[config.mk]
export PLATFORM = ihp-sg13g2
export DESIGN_NAME = dca_matrix_reorder_engine_flat
export DESIGN_NICKNAME = d
export VERILOG_FILES = /design/src/rtl/dca_matrix_reorder_engine_if.sv /design/src/rtl/dca_matrix_reorder_engine.sv /design/src/flat_wrapper.sv
export SDC_FILE = /design/constraint.sdc
export NUM_CORES = 2
export LEC_CHECK = 0
export BUFFER_PORTS_ARGS = -buffer_cell sg13g2_buf_2
export CORE_MARGIN = 24
export CORE_UTILIZATION = 38
export DETAILED_ROUTE_END_ITERATION = 8
export HOLD_SLACK_MARGIN = 0.03
export PLACE_DENSITY_LB_ADDON = 0.12
export SLEW_MARGIN = 5
export SYNTH_ARGS = -nofsm -noshare
export SYNTH_HDL_FRONTEND = slang
export SYNTH_SLANG_ARGS = --single-unit
[constraint.sdc]
create_clock -name clk -period 2 [get_ports clk]
set_input_delay 0.2 -clock clk [delete_from_list [all_inputs] [get_ports clk]]
set_output_delay 0.2 -clock clk [all_outputs]
set_load 0.01 [all_outputs]
[src/rtl/dca_matrix_reorder_engine_if.sv]
// Port bundle of the matrix reorder engine: control FIFOs, status/log and both matrix LSU ports.
// master = surrounding subsystem (FIFOs, LSUs), slave = the reorder engine itself.
interface dca_matrix_reorder_engine_if #(
  parameter int BW_ADDR     = 32,
  parameter int MATRIX_SIZE = 8,
  parameter int BW_SCALAR   = 16
);
  logic                               clear_request;
  logic                               clear_finish;
  logic [1:0]                         core_status;
  logic                               inst_fifo_rready;
  logic [2*BW_ADDR+1:0]               inst_fifo_rdata;
  logic                               inst_fifo_rrequest;
  logic                               operation_finish;
  logic                               log_fifo_wready;
  logic                               log_fifo_wrequest;
  logic [31:0]                        log_fifo_wdata;
  logic                               mi_inst_wvalid;
  logic                               mi_inst_wready;
  logic [BW_ADDR-1:0]                 mi_inst_wdata;
  logic                               mi_execute_finish;
  logic                               mi_row_wvalid;
  logic                               mi_row_wlast;
  logic [MATRIX_SIZE*BW_SCALAR-1:0]   mi_row_wdata;
  logic                               mi_row_wready;
  logic                               mo_inst_wvalid;
  logic                               mo_inst_wready;
  logic [BW_ADDR-1:0]                 mo_inst_wdata;
  logic                               mo_execute_finish;
  logic                               mo_row_rvalid;
  logic                               mo_row_rlast;
  logic                               mo_row_rready;
  logic [MATRIX_SIZE*BW_SCALAR-1:0]   mo_row_rdata;

  modport master (
    output clear_request, inst_fifo_rready, inst_fifo_rdata, log_fifo_wready,
           mi_inst_wready, mi_execute_finish, mi_row_wvalid, mi_row_wlast, mi_row_wdata,
           mo_inst_wready, mo_execute_finish, mo_row_rvalid, mo_row_rlast,
    input  clear_finish, core_status, inst_fifo_rrequest, operation_finish,
           log_fifo_wrequest, log_fifo_wdata, mi_inst_wvalid, mi_inst_wdata, mi_row_wready,
           mo_inst_wvalid, mo_inst_wdata, mo_row_rready, mo_row_rdata
  );

  modport slave (
    input  clear_request, inst_fifo_rready, inst_fifo_rdata, log_fifo_wready,
           mi_inst_wready, mi_execute_finish, mi_row_wvalid, mi_row_wlast, mi_row_wdata,
           mo_inst_wready, mo_execute_finish, mo_row_rvalid, mo_row_rlast,
    output clear_finish, core_status, inst_fifo_rrequest, operation_finish,
           log_fifo_wrequest, log_fifo_wdata, mi_inst_wvalid, mi_inst_wdata, mi_row_wready,
           mo_inst_wvalid, mo_inst_wdata, mo_row_rready, mo_row_rdata
  );
endinterface

[src/rtl/dca_matrix_reorder_engine.sv]
// Matrix reorder engine: loads an N x N tile from MI, streams it to MO as copy/transpose/row-/column-reverse.
// Optional per-tile logging is enabled with the macro DCA_MATRIX_REORDER_LOG_EN.
module dca_matrix_reorder_engine #(
  parameter int BW_ADDR     = 32,
  parameter int MATRIX_SIZE = 8,
  parameter int BW_SCALAR   = 16
) (
  input logic                     clk,
  input logic                     rstnn,
  dca_matrix_reorder_engine_if.slave bus
);
  localparam int N      = MATRIX_SIZE;
  localparam int ROW_W  = $clog2(N);
  localparam int BW_ROW = N * BW_SCALAR;
  localparam logic [ROW_W-1:0] LAST_ROW = ROW_W'(N - 1);

  typedef enum logic [2:0] {
    ST_IDLE, ST_POP, ST_ISSUE_LD, ST_LOAD, ST_ISSUE_ST, ST_STORE, ST_WAIT_ST, ST_DONE
  } state_t;

  state_t             state, state_next;
  logic [ROW_W-1:0]   row;
  logic               error;
  logic [1:0]         mode;
  logic [BW_ADDR-1:0] src_addr, dst_addr;
  logic               clear_finish_q;
  logic [BW_ROW-1:0]  tile_buf [N];
  logic [BW_ROW-1:0]  reorder_row;
  logic               at_last, ld_beat, ld_final, st_beat, st_final, done_fire;
  logic [1:0]         unused_inputs;

  assign at_last  = (row == LAST_ROW);
  assign ld_beat  = (state == ST_LOAD) && bus.mi_row_wvalid;
  assign ld_final = ld_beat && (at_last || bus.mi_row_wlast);
  assign st_beat  = (state == ST_STORE) && bus.mo_row_rvalid;
  assign st_final = st_beat && (at_last || bus.mo_row_rlast);

`ifdef DCA_MATRIX_REORDER_LOG_EN
  logic [15:0] tile_count;

  // DONE only completes once the log word has been accepted
  assign done_fire              = (state == ST_DONE) && bus.log_fifo_wready && !bus.clear_request;
  assign bus.log_fifo_wrequest  = done_fire;
  assign bus.log_fifo_wdata     = (state == ST_DONE) ? {error, mode, 13'b0, tile_count} : 32'd0;
  assign unused_inputs          = {bus.mi_execute_finish, 1'b0};

  always_ff @(posedge clk) begin
    if (rstnn)          tile_count <= '0;
    else if (done_fire) tile_count <= tile_count + 16'd1;
  end
`else
  assign done_fire              = (state == ST_DONE) && !bus.clear_request;
  assign bus.log_fifo_wrequest  = 1'b0;
  assign bus.log_fifo_wdata     = 32'd0;
  assign unused_inputs          = {bus.mi_execute_finish, bus.log_fifo_wready};
`endif

  always_ff @(posedge clk) begin
    if (rstnn) state <= ST_IDLE;
    else       state <= state_next;
  end

  always_comb begin
    state_next              = state;
    bus.inst_fifo_rrequest  = 1'b0;
    bus.mi_inst_wvalid      = 1'b0;
    bus.mi_row_wready       = 1'b0;
    bus.mo_inst_wvalid      = 1'b0;
    bus.mo_row_rready       = 1'b0;
    bus.operation_finish    = 1'b0;
    case (state)
      ST_IDLE:     if (bus.inst_fifo_rready) state_next = ST_POP;
      ST_POP: begin
        bus.inst_fifo_rrequest = 1'b1;
        state_next             = ST_ISSUE_LD;
      end
      ST_ISSUE_LD: begin
        bus.mi_inst_wvalid = 1'b1;
        if (bus.mi_inst_wready) state_next = ST_LOAD;
      end
      ST_LOAD: begin
        bus.mi_row_wready = 1'b1;
        if (ld_final) state_next = ST_ISSUE_ST;
      end
      ST_ISSUE_ST: begin
        bus.mo_inst_wvalid = 1'b1;
        if (bus.mo_inst_wready) state_next = ST_STORE;
      end
      ST_STORE: begin
        bus.mo_row_rready = 1'b1;
        if (st_final) state_next = ST_WAIT_ST;
      end
      ST_WAIT_ST:  if (bus.mo_execute_finish) state_next = ST_DONE;
      ST_DONE: begin
        bus.operation_finish = done_fire;
        if (done_fire) state_next = ST_IDLE;
      end
      default:     state_next = ST_IDLE;
    endcase
    // abort overrides whatever the current state wanted
    if (bus.clear_request) state_next = ST_IDLE;
  end

  // Row counter, error flag and latched instruction; a row beat checks that 'last' lines up with row N-1
  always_ff @(posedge clk) begin
    if (rstnn) begin
      row            <= '0;
      error          <= 1'b0;
      mode           <= 2'd0;
      src_addr       <= '0;
      dst_addr       <= '0;
      clear_finish_q <= 1'b0;
    end else begin
      clear_finish_q <= bus.clear_request;
      if (bus.clear_request) begin
        row   <= '0;
        error <= 1'b0;
      end else begin
        if (state == ST_POP) begin
          mode     <= bus.inst_fifo_rdata[2*BW_ADDR+1 -: 2];
          dst_addr <= bus.inst_fifo_rdata[2*BW_ADDR-1 -: BW_ADDR];
          src_addr <= bus.inst_fifo_rdata[BW_ADDR-1:0];
          error    <= 1'b0;
        end
        if (ld_beat) begin
          row <= ld_final ? '0 : row + ROW_W'(1);
          if (bus.mi_row_wlast != at_last) error <= 1'b1;
        end
        if (st_beat) begin
          row <= st_final ? '0 : row + ROW_W'(1);
          if (bus.mo_row_rlast != at_last) error <= 1'b1;
        end
      end
    end
  end

  always_ff @(posedge clk) begin
    if (ld_beat && !bus.clear_request && !rstnn) tile_buf[row] <= bus.mi_row_wdata;
  end

  // Output row is a pure mux of the buffer; only driven while streaming so it idles at zero
  always_comb begin
    reorder_row = '0;
    if (state == ST_STORE) begin
      for (int c = 0; c < N; c++) begin
        case (mode)
          2'd0:    reorder_row[c*BW_SCALAR +: BW_SCALAR] = tile_buf[row][c*BW_SCALAR +: BW_SCALAR];
          2'd1:    reorder_row[c*BW_SCALAR +: BW_SCALAR] = tile_buf[ROW_W'(c)][int'(row)*BW_SCALAR +: BW_SCALAR];
          2'd2:    reorder_row[c*BW_SCALAR +: BW_SCALAR] = tile_buf[LAST_ROW - row][c*BW_SCALAR +: BW_SCALAR];
          default: reorder_row[c*BW_SCALAR +: BW_SCALAR] = tile_buf[row][(N-1-c)*BW_SCALAR +: BW_SCALAR];
        endcase
      end
    end
  end

  assign bus.mo_row_rdata  = reorder_row;
  assign bus.mi_inst_wdata = src_addr;
  assign bus.mo_inst_wdata = dst_addr;
  assign bus.core_status   = {error, state != ST_IDLE};
  assign bus.clear_finish  = clear_finish_q;
endmodule

[src/flat_wrapper.sv]
// flat-port wrapper written by rule: the top's interface ports become plain ports
module dca_matrix_reorder_engine_flat 
#(
  parameter int BW_ADDR     = 32,
  parameter int MATRIX_SIZE = 8,
  parameter int BW_SCALAR   = 16
)
  (clk, rstnn, bus_clear_request, bus_inst_fifo_rready, bus_inst_fifo_rdata, bus_log_fifo_wready, bus_mi_inst_wready, bus_mi_execute_finish, bus_mi_row_wvalid, bus_mi_row_wlast, bus_mi_row_wdata, bus_mo_inst_wready, bus_mo_execute_finish, bus_mo_row_rvalid, bus_mo_row_rlast, bus_clear_finish, bus_core_status, bus_inst_fifo_rrequest, bus_operation_finish, bus_log_fifo_wrequest, bus_log_fifo_wdata, bus_mi_inst_wvalid, bus_mi_inst_wdata, bus_mi_row_wready, bus_mo_inst_wvalid, bus_mo_inst_wdata, bus_mo_row_rready, bus_mo_row_rdata);
  dca_matrix_reorder_engine_if #(.BW_ADDR(BW_ADDR), .MATRIX_SIZE(MATRIX_SIZE), .BW_SCALAR(BW_SCALAR)) bus_i ();
  input logic clk;
  input logic rstnn;
  input wire logic [$bits(bus_i.clear_request)-1:0] bus_clear_request;
  input wire logic [$bits(bus_i.inst_fifo_rready)-1:0] bus_inst_fifo_rready;
  input wire logic [$bits(bus_i.inst_fifo_rdata)-1:0] bus_inst_fifo_rdata;
  input wire logic [$bits(bus_i.log_fifo_wready)-1:0] bus_log_fifo_wready;
  input wire logic [$bits(bus_i.mi_inst_wready)-1:0] bus_mi_inst_wready;
  input wire logic [$bits(bus_i.mi_execute_finish)-1:0] bus_mi_execute_finish;
  input wire logic [$bits(bus_i.mi_row_wvalid)-1:0] bus_mi_row_wvalid;
  input wire logic [$bits(bus_i.mi_row_wlast)-1:0] bus_mi_row_wlast;
  input wire logic [$bits(bus_i.mi_row_wdata)-1:0] bus_mi_row_wdata;
  input wire logic [$bits(bus_i.mo_inst_wready)-1:0] bus_mo_inst_wready;
  input wire logic [$bits(bus_i.mo_execute_finish)-1:0] bus_mo_execute_finish;
  input wire logic [$bits(bus_i.mo_row_rvalid)-1:0] bus_mo_row_rvalid;
  input wire logic [$bits(bus_i.mo_row_rlast)-1:0] bus_mo_row_rlast;
  output wire logic [$bits(bus_i.clear_finish)-1:0] bus_clear_finish;
  output wire logic [$bits(bus_i.core_status)-1:0] bus_core_status;
  output wire logic [$bits(bus_i.inst_fifo_rrequest)-1:0] bus_inst_fifo_rrequest;
  output wire logic [$bits(bus_i.operation_finish)-1:0] bus_operation_finish;
  output wire logic [$bits(bus_i.log_fifo_wrequest)-1:0] bus_log_fifo_wrequest;
  output wire logic [$bits(bus_i.log_fifo_wdata)-1:0] bus_log_fifo_wdata;
  output wire logic [$bits(bus_i.mi_inst_wvalid)-1:0] bus_mi_inst_wvalid;
  output wire logic [$bits(bus_i.mi_inst_wdata)-1:0] bus_mi_inst_wdata;
  output wire logic [$bits(bus_i.mi_row_wready)-1:0] bus_mi_row_wready;
  output wire logic [$bits(bus_i.mo_inst_wvalid)-1:0] bus_mo_inst_wvalid;
  output wire logic [$bits(bus_i.mo_inst_wdata)-1:0] bus_mo_inst_wdata;
  output wire logic [$bits(bus_i.mo_row_rready)-1:0] bus_mo_row_rready;
  output wire logic [$bits(bus_i.mo_row_rdata)-1:0] bus_mo_row_rdata;
  assign bus_i.clear_request = bus_clear_request;
  assign bus_i.inst_fifo_rready = bus_inst_fifo_rready;
  assign bus_i.inst_fifo_rdata = bus_inst_fifo_rdata;
  assign bus_i.log_fifo_wready = bus_log_fifo_wready;
  assign bus_i.mi_inst_wready = bus_mi_inst_wready;
  assign bus_i.mi_execute_finish = bus_mi_execute_finish;
  assign bus_i.mi_row_wvalid = bus_mi_row_wvalid;
  assign bus_i.mi_row_wlast = bus_mi_row_wlast;
  assign bus_i.mi_row_wdata = bus_mi_row_wdata;
  assign bus_i.mo_inst_wready = bus_mo_inst_wready;
  assign bus_i.mo_execute_finish = bus_mo_execute_finish;
  assign bus_i.mo_row_rvalid = bus_mo_row_rvalid;
  assign bus_i.mo_row_rlast = bus_mo_row_rlast;
  assign bus_clear_finish = bus_i.clear_finish;
  assign bus_core_status = bus_i.core_status;
  assign bus_inst_fifo_rrequest = bus_i.inst_fifo_rrequest;
  assign bus_operation_finish = bus_i.operation_finish;
  assign bus_log_fifo_wrequest = bus_i.log_fifo_wrequest;
  assign bus_log_fifo_wdata = bus_i.log_fifo_wdata;
  assign bus_mi_inst_wvalid = bus_i.mi_inst_wvalid;
  assign bus_mi_inst_wdata = bus_i.mi_inst_wdata;
  assign bus_mi_row_wready = bus_i.mi_row_wready;
  assign bus_mo_inst_wvalid = bus_i.mo_inst_wvalid;
  assign bus_mo_inst_wdata = bus_i.mo_inst_wdata;
  assign bus_mo_row_rready = bus_i.mo_row_rready;
  assign bus_mo_row_rdata = bus_i.mo_row_rdata;
  dca_matrix_reorder_engine #(.BW_ADDR(BW_ADDR), .MATRIX_SIZE(MATRIX_SIZE), .BW_SCALAR(BW_SCALAR)) u_core (.clk(clk), .rstnn(rstnn), .bus(bus_i));
endmodule
==> impl_metrics.ini <==
[status]
status = finished with violations
violations = max-fanout violations, negative setup slack

[clocking]
htree_levels = 5
insertion_delay_ns = 0.46
clockBufferDepth = 4
cts_tree = built
cts_root_buf = buf_16
cts_sinks = 1101
cts_buffers = 187
path_clk_slew_ns = 0.03

[floorplanning]
die_y_um = 629.5
coreArea_sq_um = 336200
start_util = 0.3823
die_w_um = 629.5
num_rows = 153
die-area_sq_um = 396300
ioPinCount = 441
tap_cells = 0

[yosys]
synthSimpleGateAreaFrac = 0.05747
netlist_area_sq_um = 128500
synthFlopType = dfrbpq_1
yosysMostFrequentCell = mux2_1
synthCells = 5929
synth_top_area_frac = 0.4198
ys_ff_latch = 1101
synthMuxAreaShare = 0.3204
ys_seq_area_frac = 0.4198
syn_avg_cell_area_sq_um = 21.67
synth_top_area_cell = dfrbpq_1
synthTopCellsByArea = dfrbpq_1 42%, mux2_1 20%, mux4_1 12%, a22oi_1 3.6%, buf_8 2.8%
synthXorXnorAreaFrac = 0.0003389
yosys-top-cells-count = 1433 x mux2_1, 1101 x dfrbpq_1, 424 x a22oi_1, 398 x mux4_1, 334 x nand2_1
yosys_warnings = 1
synth_compound_gate_area_share = 0.1074
ys_types = 40
synth_comb_area_leader = multiplexers

[worst_setup_path]
worst_setup_path_start_kind = register
slowest_stage = o21ai_1
end_kind = primary output
worstPathRequired_ns = 1.80
cp_num_buf_inv = 7
path_class = register to primary output
cpPeakStageDelay_ns = 0.37
path_common_cell = buf_16
crit_family = buffers and inverters
path_cells = buf_16 > buf_16 > buf_16 > and3_2 > buf_16 > buf_8 > a22oi_1 > nand4_1 > a21oi_1 > o21ai_1 > buf_2 > buf_8
crit_fanout = 8
arrival_ns = 2.19

[cells_and_area]
nFillCells = 18290
nets = 8751
drive_gt1_frac = 0.2095
syn2layout_area_growth_pct = 30.76
design_area_sq_um = 168000

[sta]
worst_pin_slew_ns = 0.4947
rsz0062_at_grt = true
fin_crit_ns = 2.389
report.final.setup_viol = 128
drv_slew = 0
max_clock_freq_mhz = 418.6
relSlewSlack = 0.8027
drv_fanout = 1
whs_ns = 0.2513
finalCritPeriodShare = 1.195
worst_slack_ns = -0.3891
finalHoldViolCount = 0
clock_skew_ns = 0.02257

[grt]
antenna_found_initial = 45
grt_pass1_vias = 60070
metal2_usage = 0.3215
use_metal4 = 0.01236
grt_usage = 0.1378
grt_pass1_wl_mm = 594.2
grt_max_degree = 17
grt.busiest_layer = Metal2
grt_use_metal3 = 0.2259
grt-ovfl-total = 0

[drt]
drc = 0
ant_nets = 0
vias = 60470
drt-total-wl_mm = 439.6
firstDrtPassIters = 5
wl_per_cell_um = 51.35
drtIter0Drc = 4750
via_per_inst = 7.064

[place]
io_buffers = 405
dpl.hpwl_mm = 345.3
postPlaceCellArea_sq_um = 142300
globalplace.congestion = 0.5801

[power]
ir_worst_vdd_uv = 11170
p_leak_nw = 11990
powerDensity_nw_per_um2 = 315.9

[run]
maxCapViolations = 0

[worst_hold_path]
min_path_type = primary input to register
## flip-flops by register name, summed over array words and instances (netlist names), named ones only
| signal | flops |
|---|---|
| u_core.bus.clear_finish | 1 |
| u_core.bus.mi_inst_wdata | 32 |
| u_core.bus.mo_inst_wdata | 32 |
| u_core.error | 1 |
| u_core.mode | 2 |
| u_core.row | 3 |
| u_core.state | 3 |
| u_core.tile_buf | 1024 |
## worst reg2reg max path: stages, from the launching register on
cell and delay (ns):
dfrbpq_2 0.23, buf_16 0.11, buf_16 0.08, nand2b_2 0.09
nor2_2 0.14, buf_8 0.14, buf_16 0.09, buf_16 0.06
buf_1 0.09, buf_2 0.11, and2_2 0.19, buf_16 0.13
buf_1 0.21, mux2_1 0.21
## per-layer routing
layer / vias to the layer above / part of all wire / wire, um
Metal4: 169 / 0.067 / 29620
Metal2: 29380 / 0.48 / 210600
Metal1: 27770 / - / -
Metal5: - / 0.0048 / 2099
Metal3: 3148 / 0.45 / 197200
## logic make-up (layout without fill, tap and decap cells)
group | Yosys count | count (layout)
other | 2 | 1141
DFF | 1101 | 1101
xor gates and xnor gates | 3 | 3
muxes | 1831 | 1831
and+or+nand+nor | 889 | 889
AOI/OAI and AO/OA | 1304 | 1304
buffers and inverters | 799 | 2291
## layout by cell type (no fill, tap or decap), types with 16 or more instances in the layout
master	n
buf_16	392
buf_2	628
o21ai_1	325
dlygate4sd3_1	211
buf_4	161
a21oi_1	257
and2_1	87
tiehi	1101
nand3_1	60
a221oi_1	173
or2_1	37
nor2_2	24
a21o_1	65
dfrbpq_1	1092
nor2b_1	50
a22oi_1	424
tielo	33
mux4_1	398
nand2b_1	60
nor3_1	16
inv_1	30
nor2_1	116
nand4_1	37
a21oi_2	50
buf_8	430
nand2_2	16
buf_1	428
nand2_1	321
mux2_1	1419
## stage by stage
stage	setup TNS, ns	power [mW]	instances	setup slack, ns	utilization
3_3_place_gp	-0.7740	31.11	7891	-0.2159	0.4233
3_5_place_dp	-0.8203	31.12	7891	-0.2067	0.4233
5_1_grt	-65.02	54.13	8557	-0.5947	0.4998
2_1_floorplan	0	30.79	7061	0.5981	-
4_1_cts	-42.91	53.09	8482	-0.4663	0.4919
6_report	-27.38	53.08	8560	-0.3891	0.4998
## cell type report
cell class,instances,area [sq um],share of cell area
diodes,7,38.10,0.0002268
clock buffers,198,8960,0.05332
inverters,41,275.8,0.001641
multi-input cells,4027,63020,0.3751
flip-flops and latches,1101,53950,0.3211
tie cells,1134,8230,0.04898
repair buffers,2052,33550,0.1997
## power by group
group	internal, mW	switching [mW]	total [mW]
sequential	29.9	0.0475	30.0
clock	14.4	7.45	21.8
combinational	0.490	0.795	1.29
## repair_timing
item,in CTS,in global routing
hold buffers,211,0
hold endpoints to repair,1095,0
pin swaps,300,208
setup buffers,190,107
gates resized for setup,1082,239
setup endpoints to repair,128,256
## final timing paths
| path | start | endpoint | slack, ns | cells after the start |
|---|---|---|---|---|
| worst max-delay path | u_core.row[0] | bus_mo_row_rdata[63] | -0.39 | 12 |
| worst min-delay path | bus_mo_row_rvalid | register | 0.25 | 6 |
| worst max register to register | u_core.row[0] | u_core.tile_buf[3][13] | 0 | 13 |
| worst min register to register | u_core.bus.mi_inst_wdata[13] | u_core.bus.mi_inst_wdata[13] | 0.30 | 2 |
Power figures use the tool's default switching activity.
